**src/rtl/data_mem_pkg.sv**
```systemverilog
// data_mem_pkg: shared types, Funct3 encodings and helpers for the MEM-stage
// load/store responder (data_mem_ctrl) and its lane aligner (mem_lane_align).
package data_mem_pkg;

  typedef enum logic [1:0] {
    IDLE = 2'd0,
    REQ  = 2'd1,
    DONE = 2'd2
  } state_e;

  localparam logic [2:0] F3_LB  = 3'b000;
  localparam logic [2:0] F3_LH  = 3'b001;
  localparam logic [2:0] F3_LW  = 3'b010;
  localparam logic [2:0] F3_LBU = 3'b100;
  localparam logic [2:0] F3_LHU = 3'b101;

  // Access size lives in funct3[1:0]; 2'b10 and 2'b11 both act as a word,
  // which is what makes the unused encodings 011/110/111 behave as lw.
  localparam logic [1:0] SZ_BYTE = 2'b00;
  localparam logic [1:0] SZ_HALF = 2'b01;

  function automatic logic [3:0] be_of(input logic [2:0] funct3,
                                       input logic [1:0] addr_lo);
    case (funct3[1:0])
      SZ_BYTE: be_of = 4'b0001 << addr_lo;
      SZ_HALF: be_of = 4'b0011 << addr_lo;
      default: be_of = 4'b1111;
    endcase
  endfunction

  function automatic logic is_aligned(input logic [2:0] funct3,
                                      input logic [1:0] addr_lo);
    case (funct3[1:0])
      SZ_BYTE: is_aligned = 1'b1;
      SZ_HALF: is_aligned = ~addr_lo[0];
      default: is_aligned = (addr_lo == 2'b00);
    endcase
  endfunction

endpackage

```
**src/rtl/mem_lane_align.sv**
```systemverilog
// mem_lane_align: combinational byte-lane handling.
//   st_funct3_i, st_data_i -> st_lane_o : store data replicated across lanes
//   ld_funct3_i, ld_addr_lo_i, ld_rdata_i -> ld_data_o : selected lane,
//   sign-extended for lb/lh (funct3[2]=0), zero-extended for lbu/lhu.
module mem_lane_align
  import data_mem_pkg::*;
(
  input  logic [2:0]  st_funct3_i,
  input  logic [31:0] st_data_i,
  output logic [31:0] st_lane_o,
  input  logic [2:0]  ld_funct3_i,
  input  logic [1:0]  ld_addr_lo_i,
  input  logic [31:0] ld_rdata_i,
  output logic [31:0] ld_data_o
);

  logic [31:0] shifted;
  logic        sext;

  always_comb begin
    st_lane_o = st_data_i;
    case (st_funct3_i[1:0])
      SZ_BYTE: st_lane_o = {4{st_data_i[7:0]}};
      SZ_HALF: st_lane_o = {2{st_data_i[15:0]}};
      default: st_lane_o = st_data_i;
    endcase
  end

  always_comb begin
    shifted   = ld_rdata_i >> {ld_addr_lo_i, 3'b000};
    sext      = ~ld_funct3_i[2];
    ld_data_o = ld_rdata_i;
    case (ld_funct3_i[1:0])
      SZ_BYTE: ld_data_o = {{24{sext & shifted[7]}}, shifted[7:0]};
      SZ_HALF: ld_data_o = {{16{sext & shifted[15]}}, shifted[15:0]};
      default: ld_data_o = ld_rdata_i;
    endcase
  end

endmodule

```
**src/rtl/data_mem_ctrl.sv**
```systemverilog
// data_mem_ctrl: MEM-stage load/store responder between the execute result
// and a single-port req/ready data bus.
//   Control in : MemRead, MemWrite, RegWrite, MemtoReg, Funct3, Addr, WData, Rd
//   Pipeline   : Stall (holds upstream while an access is outstanding)
//   Bus        : BusReq/BusWe/BusAddr/BusBe/BusWData out, BusReady/BusRData in
//   Write-back : WbValid (one-cycle strobe), WbData, WbRd
//   Error      : AccessErr (one-cycle pulse: misaligned, conflicting, timed out)
//
// state | meaning
// IDLE  | waiting for a load/store; legal request latched, moves to REQ
// REQ   | BusReq held with stable bus outputs until BusReady or timeout
// DONE  | single cycle; WbValid for loads that write a register
module data_mem_ctrl
  import data_mem_pkg::*;
#(
  parameter int ADDR_W  = 32,
  parameter int TIMEOUT = 255,
  parameter int TO_W    = 8
) (
  input  logic              Clk,
  input  logic              Rst,
  input  logic              MemRead,
  input  logic              MemWrite,
  input  logic              RegWrite,
  input  logic              MemtoReg,
  input  logic [2:0]        Funct3,
  input  logic [ADDR_W-1:0] Addr,
  input  logic [31:0]       WData,
  input  logic [4:0]        Rd,
  output logic              Stall,
  output logic              BusReq,
  output logic              BusWe,
  output logic [ADDR_W-1:0] BusAddr,
  output logic [3:0]        BusBe,
  output logic [31:0]       BusWData,
  input  logic              BusReady,
  input  logic [31:0]       BusRData,
  output logic              WbValid,
  output logic [31:0]       WbData,
  output logic [4:0]        WbRd,
  output logic              AccessErr
);

  localparam logic [TO_W-1:0] TO_LIM  = TO_W'(TIMEOUT);
  localparam logic [TO_W-1:0] CNT_ONE = TO_W'(1);

  state_e             state_q, state_d;
  logic [TO_W-1:0]    cnt_q, cnt_d, cnt_inc;
  logic               we_q, we_d;
  logic [ADDR_W-1:0]  addr_q, addr_d;
  logic [3:0]         be_q, be_d;
  logic [31:0]        wdata_q, wdata_d;
  logic [2:0]         f3_q, f3_d;
  logic [1:0]         alo_q, alo_d;
  logic [4:0]         rd_q, rd_d;
  logic               regwr_q, regwr_d;
  logic               m2r_q, m2r_d;
  logic [31:0]        wbdata_q, wbdata_d;
  logic               err_q, err_d;

  logic [31:0]        st_lane, ld_data;
  logic               req_any, conflict, legal;

  assign req_any  = MemRead | MemWrite;
  assign conflict = MemRead & MemWrite;
  assign legal    = req_any & ~conflict & is_aligned(Funct3, Addr[1:0]);
  assign cnt_inc  = cnt_q + CNT_ONE;

  mem_lane_align u_align (
    .st_funct3_i  (Funct3),
    .st_data_i    (WData),
    .st_lane_o    (st_lane),
    .ld_funct3_i  (f3_q),
    .ld_addr_lo_i (alo_q),
    .ld_rdata_i   (BusRData),
    .ld_data_o    (ld_data)
  );

  always_comb begin
    state_d  = state_q;
    cnt_d    = cnt_q;
    we_d     = we_q;
    addr_d   = addr_q;
    be_d     = be_q;
    wdata_d  = wdata_q;
    f3_d     = f3_q;
    alo_d    = alo_q;
    rd_d     = rd_q;
    regwr_d  = regwr_q;
    m2r_d    = m2r_q;
    wbdata_d = wbdata_q;
    err_d    = 1'b0;
    Stall    = 1'b0;
    WbValid  = 1'b0;

    case (state_q)
      IDLE: begin
        if (legal) begin
          // Stall must rise in the request cycle itself so the upstream
          // stages freeze before the bus handshake starts.
          Stall   = 1'b1;
          we_d    = MemWrite;
          addr_d  = {Addr[ADDR_W-1:2], 2'b00};
          be_d    = be_of(Funct3, Addr[1:0]);
          wdata_d = st_lane;
          f3_d    = Funct3;
          alo_d   = Addr[1:0];
          rd_d    = Rd;
          regwr_d = RegWrite;
          m2r_d   = MemtoReg;
          cnt_d   = '0;
          state_d = REQ;
        end else if (req_any) begin
          err_d = 1'b1;
        end
      end

      REQ: begin
        Stall = 1'b1;
        if (BusReady) begin
          if (!we_q) wbdata_d = ld_data;
          state_d = DONE;
        end else if (cnt_inc == TO_LIM) begin
          err_d   = 1'b1;
          cnt_d   = '0;
          state_d = IDLE;
        end else begin
          cnt_d = cnt_inc;
        end
      end

      DONE: begin
        WbValid = regwr_q & m2r_q & ~we_q;
        state_d = IDLE;
      end

      default: state_d = IDLE;
    endcase
  end

  always_ff @(posedge Clk) begin
    if (Rst) begin
      state_q  <= IDLE;
      cnt_q    <= '0;
      we_q     <= 1'b0;
      addr_q   <= '0;
      be_q     <= '0;
      wdata_q  <= '0;
      f3_q     <= '0;
      alo_q    <= '0;
      rd_q     <= '0;
      regwr_q  <= 1'b0;
      m2r_q    <= 1'b0;
      wbdata_q <= '0;
      err_q    <= 1'b0;
    end else begin
      state_q  <= state_d;
      cnt_q    <= cnt_d;
      we_q     <= we_d;
      addr_q   <= addr_d;
      be_q     <= be_d;
      wdata_q  <= wdata_d;
      f3_q     <= f3_d;
      alo_q    <= alo_d;
      rd_q     <= rd_d;
      regwr_q  <= regwr_d;
      m2r_q    <= m2r_d;
      wbdata_q <= wbdata_d;
      err_q    <= err_d;
    end
  end

  assign BusReq    = (state_q == REQ);
  assign BusWe     = we_q;
  assign BusAddr   = addr_q;
  assign BusBe     = be_q;
  assign BusWData  = wdata_q;
  assign WbData    = wbdata_q;
  assign WbRd      = rd_q;
  assign AccessErr = err_q;

endmodule

```
**config.mk**
```make
export PLATFORM = asap7
export DESIGN_NAME = data_mem_ctrl
export DESIGN_NICKNAME = d
export VERILOG_FILES = /design/src/rtl/data_mem_pkg.sv /design/src/rtl/mem_lane_align.sv /design/src/rtl/data_mem_ctrl.sv
export SDC_FILE = /design/constraint.sdc
export NUM_CORES = 1
export LEC_CHECK = 0
export BUFFER_PORTS_ARGS = -buffer_cell BUFx2_ASAP7_75t_R
export CAP_MARGIN = 15
export CORE_MARGIN = 2.5
export CORE_UTILIZATION = 41
export CORNER = TC
export CTS_CLUSTER_SIZE = 16
export DETAILED_ROUTE_END_ITERATION = 12
export GPL_ROUTABILITY_DRIVEN = 0
export PLACE_DENSITY = 0.74
export RECOVER_POWER = 50
export SETUP_SLACK_MARGIN = 30.0
export SYNTH_ARGS = -nofsm -noshare
export SYNTH_HDL_FRONTEND = slang
export SYNTH_SLANG_ARGS = --single-unit
```
**constraint.sdc**
```tcl
# times in ps, capacitances in fF
create_clock -name Clk -period 300 [get_ports Clk]
set_clock_uncertainty 5 [all_clocks]
set_input_delay 30 -clock Clk [delete_from_list [all_inputs] [get_ports Clk]]
set_output_delay 30 -clock Clk [all_outputs]
set_load 2 [all_outputs]
```
After elaboration in Yosys (flattened, before gate mapping)
Cells that the tools add are included.
{ "word_totals": {"register_bits": 122, "out_inout_bits": 110, "inputBits": 111} }
{ "op_classes": {"bitwise_logic": 12, "shift": 3, "muxes": 20, "eq_ne": 8, "reduce_logical": 9, "n_addsub": 1} }
{ "ops": {"columns": ["op", "count"], "rows": [
  ["$pmux W32 S2", 2],
  ["$shr A32 B5 Y16", 1],
  ["$mux W8", 3],
  ["$pmux W8 S2", 1],
  ["$add A8 B1 Y8 const B", 1],
  ["$eq A8 B8 Y1 const B", 1],
  ["$logic_not A2 Y1", 4],
  ["$pmux W4 S2", 1],
  ["$and A1 B1 Y1", 7],
  ["$eq A2 B1 Y1 const B", 3],
  ["$mux W1", 6],
  ["$mux W2", 3],
  ["$pmux W1 S2", 3],
  ["$reduce_and A3 Y1", 2],
  ["$ne A2 B2 Y1 const B", 2],
  ["$not A1 Y1", 4],
  ["$pmux W2 S2", 1],
  ["$reduce_and A2 Y1", 2],
  ["$shl A1 B2 Y4 const A", 1],
  ["$shl A2 B2 Y4 const A", 1],
  ["$ne A3 B1 Y1 const B", 1],
  ["$eq A2 B2 Y1 const B", 1],
  ["$reduce_bool A2 Y1", 1],
  ["$or A1 B1 Y1", 1]
]} }

Longest topological paths before layout
Gate-level depths: netlist of run 1.
{ "logic_depth": {"ltp_word": 6, "depth_mapped": 7} }

Cells and area by module
From an unflattened synthesis of run 1, not the netlist that was laid out.
{ "unflattened": {"cells_unflattened": 759, "hier_area_um2": 92.656} }
{ "modules_own_cells": {"columns": ["mod", "area_each_um2", "cells_per_inst", "instances"], "rows": [
  ["data_mem_ctrl", 74.052, 577, 1],
  ["mem_lane_align", 18.604, 182, 1]
]} }

Worst setup path before layout of run 1
Ideal clock, no wire load.
{ "synth_path": {"path_type": "register to register", "startpoint": "reg alo_q[0]", "endpoint": "reg wbdata_q[18], in the netlist WbData[18]", "setup_time_ps": 20.6, "setup_slack_ps": 21.8, "stages_incl_launch_ff": 8, "period_less_slack_ps": 278.2, "arrival_time_ps": 252.6, "path_cell_list": "DFFHQNx1 > BUFx6f > INVx5 > OA211x2 > OA31x2 > OA31x2 > BUFx12f > AOI221x1"} }
{ "synth_between": {"elab_chain_len": 3, "word_cells_on_any_way": 4} }
{ "synth_lines": {"columns": ["element", "line_no", "text"], "rows": [
  ["start, declared", "data_mem_ctrl.sv:54", "logic [1:0] alo_q, alo_d;"],
  ["start signal, assigned", "data_mem_ctrl.sv:164", "alo_q <= alo_d;"],
  ["$shr A32 B5 Y16 *", "mem_lane_align.sv:30", "shifted = ld_rdata_i >> {ld_addr_lo_i, 3'b000};"],
  ["$and A1 B1 Y1, on equally long branches", "mem_lane_align.sv:35, mem_lane_align.sv:34", null],
  ["$pmux W32 S2 *", "mem_lane_align.sv:33", "case (ld_funct3_i[1:0])"],
  ["end signal, assigned", "data_mem_ctrl.sv:168", "wbdata_q <= wbdata_d;"],
  ["end, declared", "data_mem_ctrl.sv:58", "logic [31:0] wbdata_q, wbdata_d;"]
]} }
Mark *: on every way between the ends. The rest lies on a longest branch, timed or not.
A chain may end at the register's enable or synchronous reset.

Worst setup path in the final report of run 1
{ "layout_path": {"startpoint": "reg state_q[1]", "endpoint": "out Stall"} }
{ "layout_between": {"elab_chain_len": 2, "word_cells_on_any_way": 3} }
{ "layout_lines": {"columns": ["element", "line_no", "text"], "rows": [
  ["start, declared", "data_mem_ctrl.sv:47", "state_e state_q, state_d;"],
  ["start signal, assigned", "data_mem_ctrl.sv:157", "state_q <= state_d;"],
  ["$eq A2 B1 Y1 or $logic_not A2 Y1 (tied branches)", "data_mem_ctrl.sv:96", "case (state_q)"],
  ["$pmux W1 S2 *", "data_mem_ctrl.sv:96", null],
  ["end, declared", "data_mem_ctrl.sv:30", "output logic Stall,"]
]} }
Marked as above.

==> results.tsv, run 1 <==
metric	value	unit
run status	completed	
part of the power in registers	35.0	%
CP bufs+invs	2	
number of vias per cell	6.68	
Fmax	3420	MHz
Final Hold Fails	0	
Clock Tree Buf Depth	2	
clock sink count	122	
DR WL/cell	2.34	µm
Die Height	19.7	µm
Synth async-reset ratio	0	%
max_cap viols	0	
clock-pin slew on the worst setup and hold paths	15	ps
worst setup margin	7.90	ps
slew at the pin with the worst max-slew slack	115	ps
Tmin final	292	ps
CORE AREA	210	µm²
Static Leak	120	nW
# IOs	221	
RSZ-0062 raised after global routing	yes	
count of unique library cells instantiated by Yosys	34	
share of cells above drive strength 1	59.4	%
number of buffers created by CTS	17	
area growth from synthesis to layout	43.1	%
slowest cell delay on critical path	56	ps
post-synthesis cell count	688	
hold crit path type	in2reg	
WL final	2770	µm
H-tree Lvls	4	
Post-synth top cells	INVx1 (129), DFFHQNx1 (122), OA211x2 (99)	
row count	53	
YS warnings	1	
DRC viols	0	
n_diodes	0	
die area	389	µm²
prevailing post-synth register cell	DFFHQNx1	
cell with the most instances after synthesis	INVx1	
Net Sw Frac	26.5	%
crit path launch type	flip-flop	
sequential cell area fraction in the yosys report	40.0	%
WP data required	265	ps
remaining antenna violation count	0	
crit-path cells	NAND2x1, AOI211x1, BUFx10, OR2x2, BUFx6f	
number of global-route vias before repair	7404	
worst hold slack	4.25	ps
worst path arrival time	257	ps
Setup crit end kind	output port	
first-pass GRT wire length	4060	µm
average cell area after synthesis	0.129	µm²
initial core utilization	42.3	%
pwr dens	12700	nW/µm²
clock share of power	42.3	%
Yosys top cell by area	DFFHQNx1	
pins over their slew limit	0	
global route total overflow	0	
Max-slew headroom	64.1	%
first drt pass iteration count	4	
Psw	428	µW
Power Total	1.62	mW
fin util	60.5	%
via count	7907	
Yosys top cell area share	40.0	%
Clock Latency Late Sink	84	ps
I/O Buffers	218	
DP Worst Slack	17.4	ps
initial drt markers	202	
Nets	1176	
Die W	19.7	µm
area of the mapped netlist	88.9	µm²
Root Driver	BUFx4	
Synth area leaders	DFFHQNx1 (40%), OA211x2 (13%), INVx1 (6.3%)	
Yosys reg bits	122	
final setup fails	0	
gr usage total	8.23	%
CTS tree	built	
VDD IR-drop max	5380	µV
critical path type	reg2out	
Final Cycle Share	97.4	%
CP delay by family, top	flip-flops	
pin count of the biggest net entering global routing	67	
P_int	1.19	mW
DP Wirelength	1960	µm
Worst path slowest cell	DFFHQNx1	
Combinational Power Share	22.7	%
worst-path fanout max	2	
registers in the layout (all words and copies together) (netlist names):
signal and flops:
f3_q 3, cnt_q 8, BusBe 4, WbData 32, alo_q 2, BusWe 1
state_q 2, AccessErr 1, BusAddr 30, WbRd 5, regwr_q 1, m2r_q 1
BusWData 32
metal layers:
layer | wire, µm | GRT usage [%] | vias up
M6 | 0 | 0 | 0
M4 | 334 | 4.11 | 157
M2 | 952 | 16.4 | 4120
M3 | 1250 | 15.6 | 535
M7 | 0 | 0 | -
M1 | - | - | 3095
M5 | 237 | 4.33 | 0
cell usage in the layout, fill, tap and decap left out, types with 9 or more instances in the layout:
cell,synthesis,layout
BUFx2,45,354
BUFx3,1,34
DFFHQNx1,122,121
NOR2x1,9,9
BUFx6f,1,9
BUFx10,0,19
AO22x1,15,15
AND2x2,35,32
AO21x1,21,21
OA211x2,99,99
OR3x1,24,24
AOI211x1,12,12
AOI221x1,23,23
INVx1,129,127
NAND2x1,53,53
OR2x2,42,42
worst min-delay path, cell delays in order:
cell and delay, ps:
BUFx2 15, BUFx2 19, BUFx2 18, NAND2x1 10
AOI221x1 13
path summary, 6_finish.rpt:
check | startpoint | endpoint | slack, ps | cells after the start
worst min register to register | BusWData[18]$_SDFFE_PP0P_ | BusWData[18]$_SDFFE_PP0P_ | 54 | 1
worst max-delay path | state_q[1]$_SDFFE_PP0P_ | Stall | 8 | 5
worst max register to register | cnt_q[2]$_SDFFE_PP0P_ | cnt_q[4]$_SDFFE_PP0P_ | 31 | 5
worst min-delay path | BusRData[25] | WbData[25]$_SDFFE_PP0P_ | 4 | 5
stage by stage:
| stage | setup TNS [ps] | area [µm²] | instances |
|---|---|---|---|
| 6_report | 0 | 127 | 1184 |
| 5_1_grt | -3.99 | 127 | 1184 |
| 4_1_cts | 0 | 125 | 1168 |
| 3_5_place_dp | 0 | 106 | 987 |
| 3_3_place_gp | 0 | 106 | 987 |
| 2_1_floorplan | 0 | 89.0 | 689 |
final cells by class:
type                       count  area (µm²)
inverter                     133        6.02
timing repair buffer         405        31.3
sequential                   122        35.6
clock inverter                 7        1.24
fill                         982        82.9
clock buffer                  25        6.08
tie                            2      0.0875
multi-input combinational    384        43.8
tap                          106        3.09
power by group through the flow:
stage / Clock (mW) / Sequential (mW) / Combinational [mW]
after floorplan: 0 / 0.578 / 0.216
after detailed placement: 0 / 0.581 / 0.309
after global routing: 0.705 / 0.567 / 0.385
final: 0.684 / 0.566 / 0.366
after CTS: 0.688 / 0.566 / 0.354
after global placement: 0 / 0.580 / 0.308
what timing repair did:
item,CTS,global route
cloned,2,3
pin swaps,3,9
setup endpoints to repair,53,77
hold endpoints to repair,97,2
gates resized for setup,11,22
setup buffers,10,11
hold buffers,137,2
cells by family (layout without fill, tap and decap cells):
logic type	after synthesis	after routing	synth area share [%]
other cells	1	2	0.0492
xor+xnor	3	3	0.541
compound gates	203	203	30.8
buf+inv	181	570	10.9
simple gates	178	178	17.7
flops	122	122	40.0
No activity file was read; power rests on OpenSTA's default activity.
==> run 2, diff against run 1 <==
- CORE_UTILIZATION: 41 -> 25
- PLACE_DENSITY: 0.74 -> 0.53
==> run 2 against run 1 <==
Clock power is 19% lower. Die area is 46% higher. Utilization fell by 24 points. Register-to-register slack got worse by 28 ps. Global-route usage down 2.0 points. Critical path type is now reg2reg. Non-clock buffer count up 13. Total power fell by 7.7%. Critical path depth rose by 3. Largest cell class unchanged. Hold slack got worse by 25 ps. Sequential power about the same. The run now ends with hold timing unresolved. Via count unchanged.
==> results.tsv, run 2 (synthesis gave the netlist of run 1 again) <==
metric	value	unit	change
wl on M2	1170	µm	+23%
pins over their slew limit	0		unchanged
worst hold slack	-20.8	ps	-25.0 ps
area growth from synthesis to layout	43.9	%	
WL final	3070	µm	+11%
failing checks	hold timing		
n_diodes	0		unchanged
share of cells above drive strength 1	59.9	%	+0.58 points
global route total overflow	0		unchanged
first-pass GRT wire length	4350	µm	+7.3%
DR WL/cell	2.49	µm	+6.7%
initial core utilization	25.4	%	-17 points
Power Total	1.49	mW	-7.7%
fin util	36.6	%	-24 points
commonest cells after routing, fill and taps aside	BUFx2 (371), INVx1 (128), DFFHQNx1 (122)		
first drt pass iteration count	4		unchanged
number of buffers created by CTS	17		unchanged
Fmax	3370	MHz	-1.5%
initial drt markers	175		-13%
Nets	1189		+1.1%
number of global-route vias before repair	7450		+0.62%
VDD IR-drop max	4410	µV	-18%
worst-path fanout max	8		+6
most common cell after layout, fill and taps aside	BUFx2		
Final Hold Fails	1		+1
I/O Buffers	218		unchanged
final setup fails	0		unchanged
M3 Wirelength	1360	µm	+8.9%
die area	569	µm²	+46%
number of vias per cell	6.43		-3.7%
max_cap viols	0		unchanged
CTS tree	built		
pwr dens	11700	nW/µm²	-8.2%
critical path type	reg2reg		
crit path launch type	flip-flop		
hold crit path type	in2reg		
Clock Latency Late Sink	88	ps	+4 ps
Final Cycle Share	98.8	%	+1.5 points
pin count of the biggest net entering global routing	46		-31%
gr usage total	6.23	%	-2.0 points
slew at the pin with the worst max-slew slack	165	ps	+50.3 ps
worst path arrival time	361	ps	+104 ps
Die W	23.9	µm	+21%
Setup crit end kind	flip-flop		
via count	7907		unchanged
WP data required	365	ps	+100 ps
Die Height	23.9	µm	+21%
H-tree Lvls	4		unchanged
clock sink count	122		unchanged
DRC viols	0		unchanged
Static Leak	120	nW	-0.29%
DP Area	107	µm²	+1.1%
Clock Tree Buf Depth	2		unchanged
Max-slew headroom	48.4	%	-16 points
RSZ-0062 raised after global routing	yes		
final instance area	128	µm²	+0.56%
remaining antenna violation count	0		unchanged
clock-pin slew on the worst setup and hold paths	16	ps	about the same
DP Wirelength	2200	µm	+12%
Finished Layout Cells	1229		+3.8%
Tmin final	297	ps	+4.44 ps
row count	69		+30%
# IOs	221		unchanged
CORE AREA	350	µm²	+67%
Root Driver	BUFx4		
dpl cells	1020		+3.3%
setup_tns	0	ps	unchanged
M4 wire len	287	µm	-14%
run status	finished with violations		
R2R setup slack	3	ps	-28 ps
run 2: layer usage:
layer / track usage, % / share of wire, % / up-vias
M1: - / - / 3121
M2: 12.7 / 38 / 4182
M3: 11.7 / 44 / 448
M4: 2.99 / 9.4 / 156
M5: 3.17 / 8.3 / 0
M6: 0 / 0 / 0
M7: 0 / 0 / -
run 2: final cells by class:
type,count,area (µm²)
clock buffers,20,4.13
fillers,1703,222
repair buffers,418,32.6
tie cells,2,0.0875
multi-input cells,384,43.9
flip-flops and latches,122,35.6
inverters,133,5.96
clock inverters,12,1.68
well taps,138,4.02
run 2: stage by stage:
| stage | hold WS (ps) | worst slack (ps) |
|---|---|---|
| 6_report | -20.8 | 3.46 |
| 5_1_grt | -26.3 | -12.1 |
| 4_1_cts | -25.7 | -5.95 |
| 3_5_place_dp | 52.3 | 5.88 |
| 3_3_place_gp | 52.8 | 8.29 |
| 2_1_floorplan | 26.9 | 22.9 |
run 2: repair_timing:
action	CTS	global route
gates cloned	2	3
setup buffers	12	10
resized for setup	15	20
pin swaps	4	25
setup endpoints to repair	46	49
endpoints found under the hold margin	100	2
hold buffers	149	1
run 2: power breakdown:
| group | internal [mW] | total, mW | switching [mW] | leakage (nW) |
|---|---|---|---|---|
| combinational | 0.194 | 0.373 | 0.178 | 84.8 |
| clock | 0.311 | 0.555 | 0.244 | 7.76 |
| sequential | 0.545 | 0.564 | 0.0186 | 27.3 |
| total | 1.05 | 1.49 | 0.440 | 120 |
run 2: critical path: stages, from the launching register on:
cell and delay (ps):
DFFHQNx1 58, BUFx3 25, NAND2x2 10, OA211x2 38, OA31x2 27, BUFx3 18
BUFx2 33, OA211x2 49, AOI211x1 15
run 2: worst paths after layout:
kind	startpoint	end	depth (start not counted)
min reg2reg	BusWData[20]$_SDFFE_PP0P_	BusWData[20]$_SDFFE_PP0P_	1
max	alo_q[1]$_SDFFE_PP0P_	WbData[15]$_SDFFE_PP0P_	8
min	Funct3[0]	f3_q[0]$_SDFFE_PP0P_	2
max reg2reg	alo_q[1]$_SDFFE_PP0P_	WbData[15]$_SDFFE_PP0P_	8
==> run 3, diff against run 2 <==
- CELL_PAD_IN_SITES_DETAIL_PLACEMENT: unset -> 0
- CELL_PAD_IN_SITES_GLOBAL_PLACEMENT: unset -> 2
- PLACE_DENSITY: 0.53 -> 0.73
==> run 3 against run 2 <==
The run now ends clean. Register-to-register slack better by 16 ps. Die area unchanged. Hold slack better by 26 ps. Maximum frequency up 1.2%. Design area up 1.3%. Clock power up 13%. Utilization up 0.47 points. Worst setup slack better by 3.5 ps. Sequential share of layout area down 0.34 points. Cell count down 0.57%. Total power up 5.8%. First-iteration DRC count down 5.7%.
==> results.tsv, run 3 (synthesis gave the netlist of run 1 again) <==
metric	value	unit	change
crit path launch type	flip-flop		
R2R setup slack	20	ps	+16 ps
first drt pass iteration count	4		unchanged
H-tree Lvls	4		unchanged
DP Wirelength	2200	µm	+0.22%
run status	completed		
Static Leak	124	nW	+3.8%
slowest cell delay on critical path	56	ps	-2 ps
fin util	37.0	%	+0.47 points
number of buffers created by CTS	17		unchanged
CP bufs+invs	2		-1
Setup crit end kind	output port		
final setup fails	0		unchanged
critical path type	reg2out		
area growth from synthesis to layout	45.8	%	
filler cell count	1757		+3.2%
worst-path fanout max	2		-6
Nets	1182		-0.59%
most common cell after layout, fill and taps aside	BUFx2		
Final Cycle Share	97.7	%	-1.2 points
clock sink count	122		unchanged
Die W	23.9	µm	unchanged
DR WL/cell	2.50	µm	+0.21%
Worst path slowest cell	DFFHQNx1		
first-pass GRT wire length	4320	µm	-0.76%
number of global-route vias before repair	7398		-0.70%
Clock Tree Buf Depth	2		unchanged
CTS tree	built		
global route total overflow	0		unchanged
Max-slew headroom	51.7	%	+3.3 points
Final Hold Fails	0		-1
initial core utilization	25.4	%	unchanged
CP delay by family, top	flip-flops		
Fmax	3410	MHz	+1.2%
pwr dens	12200	nW/µm²	+4.4%
# IOs	221		unchanged
critical path depth	5		-3
worst hold slack	4.96	ps	+25.7 ps
max_cap viols	0		unchanged
worst reg-to-reg path cell count	8		unchanged
share of cells above drive strength 1	59.7	%	-0.26 points
WL final	3060	µm	-0.36%
dpl cells	1017		-0.29%
hold crit path type	in2reg		
Root Driver	BUFx4		
worst path arrival time	258	ps	-103 ps
remaining antenna violation count	0		unchanged
pin count of the biggest net entering global routing	63		+37%
pins over their slew limit	0		unchanged
DRC viols	0		unchanged
n_diodes	0		unchanged
CORE AREA	350	µm²	unchanged
VDD IR-drop max	3440	µV	-22%
Finished Layout Cells	1222		-0.57%
initial drt markers	165		-5.7%
clock-pin slew on the worst setup and hold paths	15	ps	-2 ps
crit-path cells	NAND2x1, AOI211x1, BUFx10, OR2x2, BUFx6f		
row count	69		unchanged
Tmin final	293	ps	-3.52 ps
slew at the pin with the worst max-slew slack	154	ps	-10.6 ps
die area	569	µm²	unchanged
number of vias per cell	6.37		-0.93%
Clock Latency Late Sink	86	ps	-2 ps
I/O Buffers	218		unchanged
DP Worst Slack	18.2	ps	+12.3 ps
hold path cells	5		+3
Die Height	23.9	µm	unchanged
via count	7789		-1.5%
worst setup margin	6.98	ps	+3.52 ps
commonest cells after routing, fill and taps aside	BUFx2 (360), INVx1 (127), DFFHQNx1 (121)		
gr usage total	6.21	%	-0.022 points
RSZ-0062 raised after global routing	yes		
WP data required	265	ps	-100 ps
-- run 3: stage by stage --
step                power, mW  area, µm²  TNS (ps)
floorplan               0.794       89.0         0
global placement        0.897        107         0
detailed placement      0.896        107         0
CTS                      1.57        126         0
global route             1.63        130     -6.55
finish                   1.58        130         0
-- run 3: cell type report --
cell class | count | area (µm²) | share of cell area, %
Multi-Input combinational cell | 384 | 44.6 | 34.4
Sequential cell | 122 | 35.6 | 27.5
Timing Repair Buffer | 411 | 33.1 | 25.5
Inverter | 133 | 5.99 | 4.62
Clock buffer | 28 | 5.88 | 4.53
Tap cell | 138 | 4.02 | 3.10
Clock inverter | 4 | 0.365 | 0.281
Tie cell | 2 | 0.0875 | 0.0675
-- run 3: tightest hold or removal path, stage by stage --
cell and delay (ps):
BUFx2 16, BUFx2 18, BUFx2 18, NAND2x1 10, AOI221x1 13
-- run 3: power breakdown --
part | switching (mW) | internal [mW] | total (mW)
clock | 0.215 | 0.413 | 0.628
combinational | 0.180 | 0.204 | 0.384
sequential | 0.0188 | 0.547 | 0.565
-- run 3: final timing paths --
path | endpoint | startpoint
max | Stall | state_q[1]$_SDFFE_PP0P_
min reg2reg | WbData[7]$_SDFFE_PP0P_ | WbData[7]$_SDFFE_PP0P_
max reg2reg | WbData[15]$_SDFFE_PP0P_ | alo_q[1]$_SDFFE_PP0P_
min | WbData[28]$_SDFFE_PP0P_ | BusRData[28]
-- run 3: timing repair --
item | CTS | global route
gates resized for setup | 11 | 46
gates cloned | 2 | 5
setup buffers | 11 | 13
hold endpoints to repair | 99 | 0
setup endpoints to repair | 40 | 52
pin swaps | 6 | 31
hold buffers | 142 | 0
-- run 3: per-layer routing --
layer | wire length [µm] | share of wire (%) | track usage (%)
M2 | 1130 | 37 | 12.3
M3 | 1360 | 45 | 11.7
M4 | 289 | 9.5 | 3.02
M5 | 268 | 8.8 | 3.53
M6 | 0 | 0 | 0
M7 | 0 | 0 | 0
